--- src/rtl/ubanpr_pkg.sv ---
// ubanpr_pkg: shared types and constants for the UBA NPR arbiter.
//   - npr_state_t : engine state encoding
//   - RDFLAGS / WRFLAGS : left-half address flags for backplane read / write
//   - bit positions in Verilog numbering (KS10 bit n == Verilog bit 35-n)
package ubanpr_pkg;

    typedef enum logic [3:0] {
        IDLE,
        WRADDR,
        WRRDWAIT,
        WRRDREQ,
        WRPAUSE,
        WRWAIT,
        WRREQ,
        RDADDR,
        RDWAIT,
        RDREQ,
        DONE
    } npr_state_t;

    localparam logic [17:0] RDFLAGS = 18'o040000;
    localparam logic [17:0] WRFLAGS = 18'o010000;

    // pager flag bits
    localparam int FLG_RPW = 0;
    localparam int FLG_FTM = 1;

    // address word bits (KS10 bit 3, 5, 17, 34)
    localparam int ADR_RD  = 35 - 3;
    localparam int ADR_WR  = 35 - 5;
    localparam int ADR_IO  = 35 - 17;
    localparam int ADR_ODD = 35 - 34;

endpackage

--- src/rtl/ubanpr_rrarb.sv ---
// ubanpr_rrarb: round-robin priority encoder with a registered pointer.
//   clk, rst : clock, async active-low reset (pointer -> 0)
//   req      : per-device request vector
//   en       : arbitration allowed this cycle
//   gnt      : first requesting index at or after the pointer, wrapping
//   vld      : some device is requesting
//   adv      : pointer moves to gnt+1 this cycle (en & vld)
module ubanpr_rrarb #(
    parameter int NDEV = 4,
    localparam int IW  = (NDEV > 1) ? $clog2(NDEV) : 1
) (
    input  logic            clk,
    input  logic            rst,
    input  logic [NDEV-1:0] req,
    input  logic            en,
    output logic [IW-1:0]   gnt,
    output logic            vld,
    output logic            adv
);

    logic [IW-1:0] ptr;

    // Scan from the farthest slot back to ptr so the nearest hit wins.
    always_comb begin
        int            j;
        logic [IW-1:0] jw;
        vld = 1'b0;
        gnt = '0;
        j   = 0;
        jw  = '0;
        for (int k = NDEV - 1; k >= 0; k--) begin
            j = int'(ptr) + k;
            if (j >= NDEV) j = j - NDEV;
            jw = IW'(j);
            if (req[jw]) begin
                vld = 1'b1;
                gnt = jw;
            end
        end
    end

    assign adv = en & vld;

    always_ff @(posedge clk or negedge rst) begin
        if (!rst)
            ptr <= '0;
        else if (adv)
            ptr <= (int'(gnt) == NDEV - 1) ? '0 : gnt + IW'(1);
    end

endmodule

--- src/rtl/uba_npr_arb.sv ---
// uba_npr_arb: round-robin NPR (DMA) engine for NDEV Unibus devices plus the
// maintenance loopback path, driving the KS10 backplane bus.
//   clk, rst            : clock, async active-low reset
//   regUBAMR            : maintenance mode (loopback only, devices blocked)
//   pageFLAGS/pageADDR  : pager output for the latched address
//   busADDRI/DATAI/ACKI : backplane inputs (busADDRI also carries busIO)
//   busADDRO/DATAO/REQO : backplane outputs
//   loopREAD/WRITE/ACKO : maintenance loopback handshake
//   devREQI/ADDRI/DATAI : per-device request, address, write data (36 bits each)
//   devACKO / devNXMO   : per-device completion / timeout pulses
//   busy                : engine not idle
module uba_npr_arb
    import ubanpr_pkg::*;
#(
    parameter int NDEV  = 4,
    parameter int TOCNT = 255
) (
    input  logic             clk,
    input  logic             rst,
    input  logic             regUBAMR,
    input  logic [3:0]       pageFLAGS,
    input  logic [35:0]      pageADDR,
    input  logic [35:0]      busADDRI,
    input  logic [35:0]      busDATAI,
    input  logic             busACKI,
    output logic [35:0]      busADDRO,
    output logic [35:0]      busDATAO,
    output logic             busREQO,
    input  logic             loopREAD,
    input  logic             loopWRITE,
    output logic             loopACKO,
    input  logic [NDEV-1:0]  devREQI,
    input  logic [36*NDEV-1:0] devADDRI,
    input  logic [36*NDEV-1:0] devDATAI,
    output logic [NDEV-1:0]  devACKO,
    output logic [NDEV-1:0]  devNXMO,
    output logic             busy
);

    localparam int IW = (NDEV > 1) ? $clog2(NDEV) : 1;

    npr_state_t state, state_nxt;

    logic [NDEV-1:0][35:0] daddr, ddata;
    assign daddr = devADDRI;
    assign ddata = devDATAI;

    logic          arb_en, gnt_vld, ptr_adv;
    logic [IW-1:0] gnt_idx;

    logic          is_dev;   // current cycle belongs to a device (else loopback)
    logic [IW-1:0] req_dev;
    logic [15:0]   tocnt;

    logic [35:0] gaddr;
    logic        g_rd, g_wr, dev_go;
    logic        busio, odd, rpw, ftm, tmo;

    // next values of the registered outputs / datapath
    logic [35:0]     n_addr, n_data;
    logic            n_req, n_lack, n_isdev;
    logic [NDEV-1:0] n_dack, n_dnxm;
    logic [IW-1:0]   n_dev;
    logic [15:0]     n_cnt;

    assign arb_en = (state == IDLE) && !regUBAMR;

    ubanpr_rrarb #(.NDEV(NDEV)) u_rr (
        .clk (clk),
        .rst (rst),
        .req (devREQI),
        .en  (arb_en),
        .gnt (gnt_idx),
        .vld (gnt_vld),
        .adv (ptr_adv)
    );

    // A pick with neither or both direction flags still moves the pointer
    // but starts no cycle.
    assign gaddr  = daddr[gnt_idx];
    assign g_rd   = gaddr[ADR_RD];
    assign g_wr   = gaddr[ADR_WR];
    assign dev_go = ptr_adv & (g_rd ^ g_wr);

    assign busio = busADDRI[ADR_IO];
    assign odd   = busADDRO[ADR_ODD];
    assign rpw   = pageFLAGS[FLG_RPW];
    assign ftm   = pageFLAGS[FLG_FTM];
    assign tmo   = (tocnt == 16'(TOCNT - 1));
    assign busy  = (state != IDLE);

    logic unused_ok;
    assign unused_ok = ^{gnt_vld, pageFLAGS[3:2], pageADDR[35:18], busADDRI[35:19]};

    // state register
    always_ff @(posedge clk or negedge rst) begin
        if (!rst) state <= IDLE;
        else      state <= state_nxt;
    end

    // next state
    always_comb begin
        state_nxt = state;
        case (state)
            IDLE: begin
                if (regUBAMR) begin
                    if (loopWRITE)     state_nxt = WRADDR;
                    else if (loopREAD) state_nxt = RDADDR;
                end else if (dev_go) begin
                    state_nxt = g_wr ? WRADDR : RDADDR;
                end
            end
            WRADDR: begin
                if (ftm)
                    state_nxt = is_dev ? WRWAIT : (odd ? WRPAUSE : IDLE);
                else if (!rpw && !odd)
                    state_nxt = WRWAIT;
                else
                    state_nxt = WRRDWAIT;
            end
            WRRDWAIT: if (!busio) state_nxt = WRRDREQ;
            WRWAIT:   if (!busio) state_nxt = WRREQ;
            RDWAIT:   if (!busio) state_nxt = RDREQ;
            WRRDREQ: begin
                if (busACKI)  state_nxt = WRPAUSE;
                else if (tmo) state_nxt = DONE;
            end
            WRREQ, RDREQ: if (busACKI || tmo) state_nxt = DONE;
            WRPAUSE:  state_nxt = WRWAIT;
            RDADDR:   state_nxt = RDWAIT;
            DONE:     state_nxt = IDLE;
            default:  state_nxt = IDLE;
        endcase
    end

    // output / datapath next values
    always_comb begin
        n_addr  = busADDRO;
        n_data  = busDATAO;
        n_req   = busREQO;
        n_lack  = 1'b0;
        n_dack  = '0;
        n_dnxm  = '0;
        n_isdev = is_dev;
        n_dev   = req_dev;
        n_cnt   = tocnt;
        case (state)
            IDLE: begin
                if (regUBAMR) begin
                    if (loopWRITE) begin
                        // Loopback write data fills one half of the buffer, so an
                        // even/odd pair under FTM builds a full word.
                        n_lack  = 1'b1;
                        n_isdev = 1'b0;
                        n_addr  = {WRFLAGS, busADDRI[17:0]};
                        if (busADDRI[ADR_ODD]) n_data[17:0]  = busDATAI[17:0];
                        else                   n_data[35:18] = busDATAI[17:0];
                    end else if (loopREAD) begin
                        n_isdev = 1'b0;
                        n_addr  = {RDFLAGS, busADDRI[17:0]};
                    end
                end else if (dev_go) begin
                    n_isdev = 1'b1;
                    n_dev   = gnt_idx;
                    n_addr  = gaddr;
                    n_data  = g_wr ? ddata[gnt_idx] : 36'o0;
                end
            end
            WRADDR: begin
                if (ftm) begin
                    if (!is_dev && odd) n_addr[35:18] = RDFLAGS;
                end else if (!rpw && !odd) begin
                    n_data[17:0] = pageADDR[17:0];
                end else begin
                    n_addr[35:18] = RDFLAGS;
                end
            end
            WRRDWAIT, WRWAIT, RDWAIT: begin
                if (!busio) begin
                    n_req = 1'b1;
                    n_cnt = '0;
                end
            end
            WRRDREQ, WRREQ, RDREQ: begin
                // ACK on the terminal-count cycle still completes normally.
                if (busACKI) begin
                    n_req = 1'b0;
                    if (state == WRRDREQ) begin
                        if (odd) n_data[35:18] = busDATAI[35:18];
                        else     n_data[17:0]  = busDATAI[17:0];
                    end else if (is_dev) begin
                        n_dack[req_dev] = 1'b1;
                    end else if (state == RDREQ) begin
                        n_lack = 1'b1;
                    end
                end else if (tmo) begin
                    n_req = 1'b0;
                    if (is_dev) n_dnxm[req_dev] = 1'b1;
                    else        n_lack = 1'b1;
                end else begin
                    n_cnt = tocnt + 16'd1;
                end
            end
            WRPAUSE: n_addr[35:18] = WRFLAGS;
            default: ;
        endcase
    end

    always_ff @(posedge clk or negedge rst) begin
        if (!rst) begin
            busADDRO <= '0;
            busDATAO <= '0;
            busREQO  <= 1'b0;
            loopACKO <= 1'b0;
            devACKO  <= '0;
            devNXMO  <= '0;
            is_dev   <= 1'b0;
            req_dev  <= '0;
            tocnt    <= '0;
        end else begin
            busADDRO <= n_addr;
            busDATAO <= n_data;
            busREQO  <= n_req;
            loopACKO <= n_lack;
            devACKO  <= n_dack;
            devNXMO  <= n_dnxm;
            is_dev   <= n_isdev;
            req_dev  <= n_dev;
            tocnt    <= n_cnt;
        end
    end

endmodule

--- config.mk ---
export PLATFORM = ihp-sg13g2
export DESIGN_NAME = uba_npr_arb
export DESIGN_NICKNAME = d
export VERILOG_FILES = /design/src/rtl/ubanpr_pkg.sv /design/src/rtl/ubanpr_rrarb.sv /design/src/rtl/uba_npr_arb.sv
export SDC_FILE = /design/constraint.sdc
export NUM_CORES = 1
export LEC_CHECK = 0
export ABC_AREA = 1
export ABC_CLOCK_PERIOD_IN_PS = 3300
export BUFFER_PORTS_ARGS = -buffer_cell sg13g2_buf_2
export CORE_UTILIZATION = 42
export DETAILED_ROUTE_END_ITERATION = 8
export GPL_TIMING_DRIVEN = 0
export PLACE_DENSITY = 0.74
export SLEW_MARGIN = 25
export SYNTH_ARGS = -nofsm -noshare
export SYNTH_HDL_FRONTEND = slang
export SYNTH_SLANG_ARGS = --single-unit
--- constraint.sdc ---
create_clock -name clk -period 3.3 [get_ports clk]
set_input_delay 0.66 -clock clk [delete_from_list [all_inputs] [get_ports clk]]
set_output_delay 0.66 -clock clk [all_outputs]
set_load 0.01 [all_outputs]
## After elaboration in Yosys (flattened, before gate mapping)

Cells that the tools add are included.
Widths: inputs -> output; s select.

| word-level totals | value |
|---|---|
| register bits | 107 |
| input port bits | 410 |
| logic and storage cells | 191 |
| output and inout port bits | 83 |

| operators by class | value |
|---|---|
| equality and inequality tests | 34 |
| order comparisons | 11 |
| reduce and logical (&&, ||, !) cells | 27 |
| mux-type cells | 93 |
| bitwise logic cells | 4 |
| add/subtract/negate cells | 9 |

Operator list:

| operator | count |
|---|---|
| $mux 36 | 12 |
| $mux 18 | 9 |
| $bmux 36 s2 | 2 |
| $pmux 18 s3 | 2 |
| $mux 4 | 17 |
| $mux 16 | 3 |
| $pmux 18 s2 | 1 |
| $pmux 4 s9 | 1 |
| $pmux 16 s2 | 1 |
| $ne 2x2->1 const B | 13 |
| $mux 1 | 24 |
| $ne 3x3->1 const B | 8 |
| $lt 2x3->1 const B | 6 |
| $mux 2 | 9 |
| $add 16x1->16 const B | 1 |
| $eq 16x8->1 const B | 1 |
| $eq 4x3->1 const B | 4 |
| $mux 3 | 5 |
| $reduce_and 7->1 | 2 |
| $ge 3x3->1 const B | 3 |
| $reduce_and 3->1 | 3 |
| $reduce_and 9->1 | 1 |
| $bmux 1 s2 | 4 |
| $eq 4x2->1 const B | 2 |
| 27 further kinds | 44 |

## Depth between registers and ports, before layout

Gate-level depths: netlist of the first run.

| logic depth | value |
|---|---|
| depth in word-level cells | 16 |
| gate-level depth with buffers | 23 |

## Cells and area by module

A second synthesis of the first run with hierarchy kept.

| second synthesis, totals | value |
|---|---|
| cells, all modules | 1297 |
| area total of the unflattened synthesis | 15695.0 um^2 |

Modules (own cells, without submodules):

| module | times used | seq. area each (um^2) | cells an instance | area an instance (um^2) |
|---|---|---|---|---|
| uba_npr_arb | 1 | 5143.8 | 1245 | 15101.7 |
| ubanpr_rrarb | 1 | 98.0 | 52 | 593.3 |

## Worst setup path before layout of the first run

Ideal clock, no wire load.

| path | value |
|---|---|
| path type | input to register |
| start point | in devREQI[3] |
| end point | reg busADDRO[30] |
| path buffers | 5 |
| data arrival time | 1949 ps |
| data required time | 3172 ps |
| stages | 21 |
| slack | 1224 ps |
| library setup time | 128 ps |
| path through | nand2_1 nand2_2 nand2_1 nand2_2 nand2_2 nand3_1 buf_4 nand2_2 buf_8 nand2_2 nand2_1 nand2_1 nand2_2 nand2_1 nand3_1 buf_4 nand2_2 nand2_1 buf_8 buf_8 o21ai_1 |

| on the way | value |
|---|---|
| longest elaborated chain between the ends | 12 |
| elaborated cells on any way between the ends | 26 |
| those cells by class | eq/ne (1); mux (21); bitwise (3); reduce/logical (1) |

Ends and longest elaborated chain:

| what | RTL line | source |
|---|---|---|
| from (decl) | uba_npr_arb.sv:32 | `input logic [NDEV-1:0] devREQI,` |
| $bmux 1 s2 | ubanpr_rrarb.sv:35 | `if (req[jw]) begin` |
| $mux 1 (not written as such) | ubanpr_rrarb.sv:35 |  |
| $mux 2 (4 in series) | ubanpr_rrarb.sv:35 |  |
| $bmux 36 s2 | uba_npr_arb.sv:80 | `assign gaddr = daddr[gnt_idx];` |
| $mux 36 (not written as such) | uba_npr_arb.sv:80 |  |
| $xor 1x1->1 | uba_npr_arb.sv:83 | `assign dev_go = ptr_adv & (g_rd ^ g_wr);` |
| $and 1x1->1 | uba_npr_arb.sv:83 |  |
| $ne 3x3->1 (no source line) | n/a |  |
| $reduce_and 5->1 (no source line) | n/a |  |
| to (signal assigned) | uba_npr_arb.sv:221 | `busADDRO <= n_addr;` |
| to (decl) | uba_npr_arb.sv:26 | `output logic [35:0] busADDRO,` |

Parallel ways exist; a longest one is shown, timed or not. The select of a mux whose other input is x is not followed.
A chain may end at the register's enable or synchronous reset.

## Worst setup path after layout of the first run

| path | value |
|---|---|
| start point | reg u_rr.ptr[0] |
| end point | reg busADDRO[17] |

| on the way | value |
|---|---|
| longest elaborated chain between the ends | 15 |
| elaborated cells on any way between the ends | 40 |
| those cells by class | add/sub (7); order compare (4); mux (24); bitwise (3); reduce/logical (2) |

Ends and longest elaborated chain:

| what | RTL line | source |
|---|---|---|
| from (decl) | ubanpr_rrarb.sv:21 | `logic [IW-1:0] ptr;` |
| from (signal assigned) | ubanpr_rrarb.sv:48 | `ptr <= (int'(gnt) == NDEV - 1) ? '0 : gnt + IW'(1);` |
| $add 2x2->3 | ubanpr_rrarb.sv:32 | `j = int'(ptr) + k;` |
| $ge 3x3->1 or $sub 2x1->2 (tied branches) | ubanpr_rrarb.sv:33 | `if (j >= NDEV) j = j - NDEV;` |
| $mux 2 | ubanpr_rrarb.sv:33 |  |
| $bmux 1 s2 | ubanpr_rrarb.sv:35 |  |
| $mux 1 (not written as such) | ubanpr_rrarb.sv:35 |  |
| $mux 2 (4 in series) | ubanpr_rrarb.sv:35 |  |
| $bmux 36 s2 | uba_npr_arb.sv:80 |  |
| $mux 36 (not written as such) | uba_npr_arb.sv:80 |  |
| $xor 1x1->1 | uba_npr_arb.sv:83 |  |
| $and 1x1->1 | uba_npr_arb.sv:83 |  |
| $reduce_bool 2->1 (no source line) | n/a |  |
| $reduce_and 3->1 (no source line) | n/a |  |

Parallel ways exist; a longest one is shown, timed or not. The select of a mux whose other input is x is not followed.

==> run metrics, run 1 <==
status=finished with violations; failing checks=max-fanout violations; # setup viols final=0; final worst slack=around 0.24 ns; Crit Path Class=flip-flop to flip-flop; Yosys reg bits=approximately 110; die height=approximately 220 um; Peak VDD IR=just under 0.01 V; Worst-path clk slew=0.03 ns; PwrDens=442 mW/mm^2; I/O pin count=a little under 500; number of global-route vias before repair=around 11000; net count after synthesis=between 1500 and 2000; Clock Tree Root=buf_8; GRT overflow=0; core area=about 0.035 mm^2; Seq/Total Area, Yosys=35.6%; Tapcell Cnt=0; Reg2Reg Depth=22; antenna violations before repair=0; NetSw=just under 4 mW; Final ANT Viol Nets=0; CP dominant cell by count=buf_1; Hold Vio Cnt, Final=0; worst min path class=flip-flop to flip-flop; Slew Viols, Final=0; FMAX=326 MHz; 1st-pass router iterations=4; first-pass GRT wire length=78900 um; clock tree buffer depth=2; drt initial violations=764; pin count of the biggest net entering global routing=17; Initial Util=a little over two fifths; CTS tree=built; Routed Metal4 length=~3100 um; worst hold path depth=2; H-tree Lvls=4; WL Metal3=between 20000 and 30000 um; max-cap violations=0; max-fanout violation count=1; slowest CP cell=buf_1; number of diodes=0; Detail Placement HPWL=about 48000 um; number of buffers added on ports=455; WP buf/inv=11; Setup Fix Bufs, Post-CTS=0; WL/cell=31.6 um; routed length on Metal2=approximately 27000 um; total negative slack=0 ns; # rows=49; setup skew after layout=0.0150 ns; unrepaired setup endpoints after global routing=no; Leak Pwr=between 900 and 1000 nW; Setup crit end kind=flip-flop; clk sink count=107; Unique masters post-synth=30; worst skew pair latency=about 0.30 ns; synthesized area=0.0147 mm^2; Comb power frac=between 50 and 60%; share of cells above drive strength 1=between 30% and 40%; Hold-fix buffers, CTS=0; sw frac=a little over two fifths; post-CTS resize count=0; # DRC=0; Max transition margin=roughly 85%; Worst Setup Start Kind=flip-flop; Flop pwr share=roughly 28%; Num CTS Buffers=17; max incr delay on CP=between 0.2 and 0.3 ns; die area=a little under 0.05 mm^2; min cycle time layout=around 3 ns; dpl cells=between 1500 and 2000; P_int=approximately 5 mW; nets@finish=approximately 2200; Clock Power Share=between 10% and 20%; Worst Path Max Fanout=8; worst slack, placed=0.0781 ns; CP Depth=22; CP required=between 3 and 4 ns; vias per cell=6.05; Synth Warn #=1; worst path cell trace=buf_16 > buf_1 > xor2_1 > nand2_1 > nand2_2 > nand2_2 > nand2_1 > nand2_2 > nand2_2 > buf_8 > buf_1 > nand2_1 > buf_4 > buf_1 > inv_2 > buf_2 > buf_1 > buf_4 > buf_1 > nand2b_1 > a22oi_1 > o21ai_1; WL final=55600 um; gr usage total=roughly 14%; Post-Layout Cell Count=between 1500 and 2000; synth-to-layout area growth=38.0%; post-synthesis instance total=~1200; CP Data Arrival Time=3.24 ns; die width=222 um; Avg Cell Area, Syn=~12 um^2; period utilization=~93%; vias=10600; crit-path leading delay family=buffers and inverters; RePlAce Congestion=0.621; Worst Max-Slew Pin Slew=about 0.38 ns
kinds of logic after synthesis:
family | synth area share (%)
buffers and inverters | 9.07
xor gates and xnor gates | 0.394
DFF | 35.6
and+or+nand+nor | 38.9
AOI/OAI and AO/OA | 16.1
area by class of cell:
cell class,count,area (um^2)
clock inverter,5,27.2
sequential,107,5240
buffer,84,1010
inverter,58,328
clock buffer,17,749
multi-input combinational,934,8160
fill,2056,14200
timing repair buffer,552,4830
synthesized netlist by cell type (all sizes together):
cell type | n | area (um^2)
o21ai | 67 | 608
a22oi | 105 | 1140
inv | 58 | 328
buf | 84 | 1010
nand3b | 2 | 25.4
nand3 | 88 | 798
nor4 | 16 | 185
and2 | 1 | 9.07
nand4 | 3 | 32.7
nor2 | 132 | 973
nor3 | 30 | 272
a21oi | 44 | 405
dfrbpq | 107 | 5240
xor2 | 2 | 29.0
a21o | 17 | 216
nor2b | 97 | 880
nand2b | 20 | 181
nand2 | 307 | 2370
xnor2 | 2 | 29.0
and3 | 1 | 12.7
worst min-delay path: cells and delay by family, from the launching register on:
family                 cells  cell delay, ns
AOI/OAI and AO/OA          1            0.05
buffers and inverters      1            0.03
DFF                        1            0.17
power groups by stage:
stage,Clock (mW),Sequential [mW],Combinational (mW)
global route,1.18,2.56,5.88
finish,1.13,2.54,5.33
global placement,0,2.55,4.80
detailed placement,0,2.55,5.28
floorplan,0,2.59,3.17
CTS,1.14,2.54,5.28
layout by cell type, fill, tap and decap left out, types with 3 or more instances in the layout:
master	instances
buf_8	16
nand3_1	88
nor2_1	128
buf_16	17
a22oi_1	105
buf_1	134
inv_1	58
nor3_1	30
nand2_2	38
a21o_1	17
nand2b_1	20
nor4_1	15
o21ai_1	67
nand4_1	3
dfrbpq_1	107
nand2_1	269
nor2_2	4
inv_2	4
nor2b_1	97
buf_2	475
buf_4	11
a21oi_1	43
state kept, by name, indices dropped and copies added, names as in the netlist, 2 cells and up:
| signal | flops |
|---|---|
| tocnt | 16 |
| devACKO | 4 |
| busADDRO | 36 |
| state | 4 |
| u_rr.ptr | 2 |
| devNXMO | 4 |
| busDATAO | 36 |
| req_dev | 2 |
final timing paths:
kind | from | to | slack (ns)
max reg2reg | u_rr.ptr[0] | busADDRO[17] | 0.24
min in group asynchronous | rst | busDATAO[4] | 0.92
min | busADDRO[32] | busADDRO[32] | 0.28
max | u_rr.ptr[0] | busADDRO[17] | 0.24
min reg2reg | busADDRO[32] | busADDRO[32] | 0.28
max in group asynchronous | rst | busADDRO[13] | 1.63
stage by stage:
step,power [mW],util (%),cell area [um^2],hold slack [ns]
final,9.00,58.8,20400,0.284
after global routing,9.63,58.8,20400,0.298
after CTS,8.96,58.8,20300,0.289
after detailed placement,7.82,56.6,19600,0.280
after global placement,7.35,54.6,18900,0.277
after floorplan,5.76,-,14700,0.275
per-layer routing:
layer,track usage (%),part of all wire (%),up-vias
Metal1,-,-,5197
Metal2,34.7,49,4972
Metal3,23.6,45,444
Metal4,0.328,5.5,10
Metal5,0,0.061,-
No activity file was read; power rests on OpenSTA's default activity.
==> run 2, diff against run 1 <==
--- a/config.mk
+++ b/config.mk
@@ -11,7 +11,7 @@
 export CORE_UTILIZATION = 42
 export DETAILED_ROUTE_END_ITERATION = 8
 export GPL_TIMING_DRIVEN = 0
-export PLACE_DENSITY = 0.74
+export PLACE_DENSITY_LB_ADDON = 0.25
 export SLEW_MARGIN = 25
 export SYNTH_ARGS = -nofsm -noshare
 export SYNTH_HDL_FRONTEND = slang
==> run 2 against run 1 <==
Effect of this change: the flow still finishes with violations (max-fanout violations); combinational power increased by 1%; register-to-register slack gained 0.04 ns; sequential cell count unchanged; global-route usage grew 0.45 points; non-clock buffer count fell by 1; largest cell class unchanged.
==> run metrics, run 2 (synthesis results as in run 1) <==
most frequent cells in the layout=477 x buf_2, 269 x nand2_1, 131 x buf_1, 128 x nor2_1, 107 x dfrbpq_1; FMAX=331 MHz (+1.3%); number of buffers added on ports=455 (unchanged); status=finished with violations; worst path cell trace=buf_16 > buf_1 > xor2_1 > nand2_1 > nand2_2 > nand2_2 > nand2_1 > nand2_2 > nand2_2 > buf_8 > buf_1 > nand2_1 > buf_4 > buf_1 > inv_2 > buf_2 > buf_2 > buf_4 > buf_2 > nand2b_1 > a22oi_1 > o21ai_1; reg2reg setup slack=0.28 ns (+0.04 ns); P_int=5.12 mW (+0.12%); slowest CP cell=dfrbpq_1; Final ANT Viol Nets=0 (unchanged); GRT overflow=0 (unchanged); Num CTS Buffers=17 (unchanged); first-pass GRT wire length=80900 um (+2.6%); Hold Vio Cnt, Final=0 (unchanged); Peak VDD IR=0.0118 V (+18%); antenna violations before repair=0 (unchanged); NetSw=3.94 mW (+1.4%); H-tree Lvls=4 (unchanged); number of diodes=0 (unchanged); die width=222 um (unchanged); Initial Util=42.6% (unchanged); vias per cell=6.06 (+0.25%); nets@finish=2163 (-0.046%); I/O pin count=493 (unchanged); worst skew pair latency=0.31 ns (about the same); # setup viols final=0 (unchanged); Post-Layout Cell Count=1756 (-0.057%); max-fanout violation count=1 (unchanged); dpl cells=1734 (unchanged); setup skew after layout=0.0201 ns (+0.00506 ns); Worst Max-Slew Pin Slew=0.432 ns (+0.0536 ns); # DRC=0 (unchanged); drt initial violations=989 (+29%); unrepaired setup endpoints after global routing=no; Setup Fix Bufs, Post-CTS=0 (unchanged); Crit Path Class=flip-flop to flip-flop; 1st-pass router iterations=5 (+1); period utilization=91.6% (-1.2 points); # rows=49 (unchanged); Worst-path clk slew=0.03 ns (about the same); routed length on Metal2=27800 um (+1.6%); clock tree buffer depth=2 (unchanged); WL final=56400 um (+1.5%); Leak Pwr=1010 nW (+1.4%); min cycle time layout=3.02 ns (-0.0405 ns); CP required=3.48 ns (about the same); gr usage total=14.8% (+0.45 points); most common cell after layout, fill and taps aside=buf_2; PwrDens=445 mW/mm^2 (+0.69%); share of cells above drive strength 1=32.5% (+0.13 points); WL Metal3=25500 um (+1.4%); clk sink count=107 (unchanged); Detail Placement HPWL=48700 um (+1.4%); Routed Metal4 length=3130 um (+2.1%); CP dominant cell by count=nand2_2; Worst Path Max Fanout=8 (unchanged); core area=0.0346 mm^2 (unchanged); Comb power frac=59.6% (+0.3 points); failing checks=max-fanout violations; synth-to-layout area growth=38.0% (about the same); pin count of the biggest net entering global routing=17 (unchanged); number of global-route vias before repair=10700 (+0.89%); CP Data Arrival Time=3.20 ns (-0.04 ns); Setup crit end kind=flip-flop; sw frac=43.5% (+0.32 points); Slew Viols, Final=0 (unchanged); CTS tree=built; Max transition margin=82.8% (-2.1 points); vias=10600 (+0.19%); Flop pwr share=28.0% (-0.2 points); biggest registers after layout=busADDRO x36, busDATAO x36, tocnt x16; die area=0.0494 mm^2 (unchanged); WL/cell=32.1 um (+1.6%); max-cap violations=0 (unchanged); Clock Power Share=12.4% (about the same); Worst Setup Start Kind=flip-flop; Clock Tree Root=buf_8; Tot Pwr=9.06 mW (+0.68%); RePlAce Congestion=0.622 (about the same); die height=222 um (unchanged); Tapcell Cnt=0 (unchanged); max incr delay on CP=0.23 ns (-0.03 ns); worst min path class=flip-flop to flip-flop
-- run 2: cell count changes in the layout (fill, tap and decap cells not counted), sizes merged --
cell  before  now
buf      653  652
-- run 2: stage by stage --
| step | hold WS, ns | setup slack (ns) | setup TNS [ns] | util (%) | instance area (um^2) |
|---|---|---|---|---|---|
| floorplan | 0.275 | 1.22 | 0 | - | 14700 |
| global placement | 0.275 | 0.646 | 0 | 54.6 | 18900 |
| detailed placement | 0.278 | -0.264 | -1.93 | 56.6 | 19600 |
| CTS | 0.287 | 0.116 | 0 | 58.8 | 20300 |
| global route | 0.300 | 0.00533 | 0 | 58.8 | 20300 |
| finish | 0.285 | 0.276 | 0 | 58.8 | 20300 |
-- run 2: worst max-delay path: cells and delay by family (launching register included) --
family                 cells  cell delay (ns)
AND/OR/NAND/NOR            8             0.65
AO/OA/AOI/OAI              2             0.22
XOR/XNOR                   1             0.16
buffers and inverters     11             1.64
flip-flops                 1             0.23
-- run 2: path summary, 6_finish.rpt --
path / depth (start not counted) / startpoint / to
hold reg to reg: 2 / busADDRO[15] / busADDRO[15]
hold / removal: 2 / busADDRO[15] / busADDRO[15]
max in group asynchronous: 4 / rst / devNXMO[3]
setup reg to reg: 22 / u_rr.ptr[0] / busADDRO[5]
min in group asynchronous: 2 / rst / busDATAO[25]
setup / recovery: 22 / u_rr.ptr[0] / busADDRO[5]
-- run 2: power groups by stage --
stage | Clock (mW) | Sequential, mW | Combinational, mW
2_1_floorplan | 0 | 2.59 | 3.17
3_3_place_gp | 0 | 2.55 | 4.84
3_5_place_dp | 0 | 2.55 | 5.34
4_1_cts | 1.14 | 2.54 | 5.34
5_1_grt | 1.18 | 2.57 | 5.95
6_report | 1.13 | 2.54 | 5.40
-- run 2: what timing repair did --
action                                  CTS  global route
resized for setup                         1             1
pin swaps                                 0             0
endpoints found under the setup margin    5             8
hold buffers                              0             0
-- run 2: layout make-up --
class / instances / area (um^2)
buffer: 84 / 1010
fill: 2001 / 14200
inverter: 58 / 328
timing repair buffer: 551 / 4830
clock buffer: 17 / 749
clock inverter: 5 / 27.2
sequential: 107 / 5240
multi-input combinational: 934 / 8160
-- run 2: routing by layer --
metal | part of all wire (%) | vias to the layer above | global-route usage, %
Metal5 | 0.032 | - | 0
Metal3 | 45 | 476 | 24.0
Metal2 | 49 | 4974 | 36.2
Metal4 | 5.5 | 4 | 0.310
Metal1 | - | 5189 | -
==> run 3, diff against run 2 <==
--- a/config.mk
+++ b/config.mk
@@ -6,7 +6,7 @@
 export NUM_CORES = 1
 export LEC_CHECK = 0
 export ABC_AREA = 1
-export ABC_CLOCK_PERIOD_IN_PS = 3300
+export ABC_CLOCK_PERIOD_IN_PS = 3900
 export BUFFER_PORTS_ARGS = -buffer_cell sg13g2_buf_2
 export CORE_UTILIZATION = 42
 export DETAILED_ROUTE_END_ITERATION = 8
==> constraint.sdc (replaced) <==
create_clock -name clk -period 3.9 [get_ports clk]
set_input_delay 0.78 -clock clk [delete_from_list [all_inputs] [get_ports clk]]
set_output_delay 0.78 -clock clk [all_outputs]
set_load 0.01 [all_outputs]
==> run 3 against run 2 <==
Effect of this change: the flow still finishes with violations (max-fanout violations); first-iteration DRC count is 1.8% lower; sequential cell count stayed put; sequential share of layout area hardly changed; via count is 0.12% higher; clock skew hardly changed; routed wire length hardly changed; total power is 15% lower.
==> run metrics, run 3 (synthesis results as in run 1) <==
antenna violations before repair=0 (unchanged); vias=10700 (+0.12%); Worst Setup Start Kind=flip-flop; Reg2Reg Depth=22 (unchanged); most frequent cells in the layout=475 x buf_2, 269 x nand2_1, 133 x buf_1, 128 x nor2_1, 107 x dfrbpq_1; worst r2r dst=busADDRO[5]; routed length on Metal2=27800 um (+0.25%); Tapcell Cnt=0 (unchanged); Hold-fix buffers, CTS=0 (unchanged); Max transition margin=82.8% (about the same); Clock Tree Root=buf_8; worst hold path depth=2 (unchanged); Hold Vio Cnt, Final=0 (unchanged); Worst Path Max Fanout=8 (unchanged); # DRC=0 (unchanged); status=finished with violations; die area=0.0494 mm^2 (unchanged); total negative slack=0 ns (unchanged); nets@finish=2163 (unchanged); Slew Viols, Final=0 (unchanged); Hold Startpoint=busADDRO[15]; CP Data Arrival Time=3.47 ns (+0.27 ns); Final ANT Viol Nets=0 (unchanged); hold path endpoint=busADDRO[15]; die width=222 um (unchanged); WL final=56400 um (about the same); Final Cell Area=0.0203 mm^2 (about the same); PwrDens=377 mW/mm^2 (-15%); first-pass GRT wire length=80900 um (unchanged); Num CTS Buffers=17 (unchanged); cell area after placement=0.0196 mm^2 (unchanged); RR Startpoint=u_rr.ptr[0]; Setup crit end kind=flip-flop; Peak VDD IR=0.0100 V (-15%); H-tree Lvls=4 (unchanged); Worst-path clk slew=0.03 ns (about the same); GRT overflow=0 (unchanged); unrepaired setup endpoints after global routing=no; worst min path class=flip-flop to flip-flop; drt initial violations=971 (-1.8%); WL Metal3=25500 um (about the same); clk sink count=107 (unchanged); I/O pin count=493 (unchanged); CP required=4.08 ns (+0.60 ns); most common cell after layout, fill and taps aside=buf_2; setup skew after layout=0.0201 ns (+0.00000350 ns); synth-to-layout area growth=38.0% (about the same); reg2reg setup slack=0.61 ns (+0.34 ns); Crit Path Class=flip-flop to flip-flop; period utilization=84.3% (-7.3 points); Initial Util=42.6% (unchanged); FMAX=304 MHz (-8.0%); 1st-pass router iterations=5 (unchanged); vias per cell=6.07 (+0.12%); clock tree buffer depth=2 (unchanged); core area=0.0346 mm^2 (unchanged); number of diodes=0 (unchanged); WL/cell=32.1 um (about the same); CTS tree=built; min cycle time layout=3.29 ns (+0.264 ns); gr usage total=14.8% (unchanged); Detail Placement HPWL=48700 um (unchanged); RePlAce Congestion=0.622 (unchanged); # setup viols final=0 (unchanged); max-cap violations=0 (unchanged); failing checks=max-fanout violations; biggest registers after layout=busADDRO x36, busDATAO x36, tocnt x16; die height=222 um (unchanged); max-fanout violation count=1 (unchanged); post-CTS resize count=0 (-1); Layout Utilization=58.8% (about the same); number of buffers added on ports=455 (unchanged); number of global-route vias before repair=10700 (unchanged); Tot Pwr=7.67 mW (-15%); Setup Fix Bufs, Post-CTS=0 (unchanged); # rows=49 (unchanged); Routed Metal4 length=3010 um (-3.7%); Worst Max-Slew Pin Slew=0.432 ns (-0.0000396 ns); worst skew pair latency=0.31 ns (about the same); Leak Pwr=1010 nW (about the same); pin count of the biggest net entering global routing=17 (unchanged); share of cells above drive strength 1=32.3% (-0.11 points)
==> run 3: cell count changes in the layout (fill, tap and decap cells not counted) <==
cell | previous run | this run
buf_2 | 477 | 475
buf_1 | 131 | 133
==> run 3: report_power, final <==
group | internal [mW] | total [mW] | switching [mW]
logic | 1.69 | 4.57 | 2.88
clock network | 0.619 | 0.953 | 0.333
registers | 2.01 | 2.15 | 0.134
==> run 3: worst max path at each step <==
| stage | start | end | depth (start not counted) |
|---|---|---|---|
| after floorplan | devREQI[3] | busADDRO[30] | 21 |
| after global placement | devREQI[1] | busADDRO[29] | 15 |
| after detailed placement | devREQI[3] | busADDRO[31] | 22 |
| after CTS | u_rr.ptr[0] | busADDRO[5] | 22 |
| after global routing | u_rr.ptr[0] | busADDRO[13] | 22 |
| final | u_rr.ptr[0] | busADDRO[5] | 22 |
==> run 3: stage by stage <==
step | hold WS (ns) | instances | worst slack (ns)
final | 0.285 | 1756 | 0.612
after CTS | 0.287 | 1756 | 0.555
after floorplan | 0.275 | 1183 | 1.70
after detailed placement | 0.278 | 1734 | 0.216
after global routing | 0.300 | 1756 | 0.303
after global placement | 0.275 | 1638 | 1.13
==> run 3: worst max-delay path, cell delays in order (launching register included) <==
cell and delay, ns:
dfrbpq_1 0.23, buf_16 0.10, buf_1 0.19, xor2_1 0.16
nand2_1 0.09, nand2_2 0.05, nand2_2 0.05, nand2_1 0.05
nand2_2 0.12, nand2_2 0.08, buf_8 0.08, buf_1 0.17
nand2_1 0.11, buf_4 0.11, buf_1 0.15, inv_2 0.12
buf_2 0.17, buf_1 0.31, buf_4 0.21, buf_1 0.26
nand2b_1 0.12, a22oi_1 0.15, o21ai_1 0.07
==> run 3: final cells by class <==
| class | instances | area, um^2 |
|---|---|---|
| Buffer | 84 | 1010 |
| Clock buffer | 17 | 749 |
| Clock inverter | 5 | 27.2 |
| Fill cell | 2003 | 14200 |
| Inverter | 58 | 328 |
| Multi-Input combinational cell | 934 | 8160 |
| Sequential cell | 107 | 5240 |
| Timing Repair Buffer | 551 | 4820 |
==> run 3: routing by layer <==
metal / part of all wire, % / GRT usage, % / vias to the layer above
Metal5: 0.099 / 0 / -
Metal2: 49 / 36.2 / 4998
Metal4: 5.3 / 0.310 / 6
Metal3: 45 / 24.0 / 464
Metal1: - / - / 5188
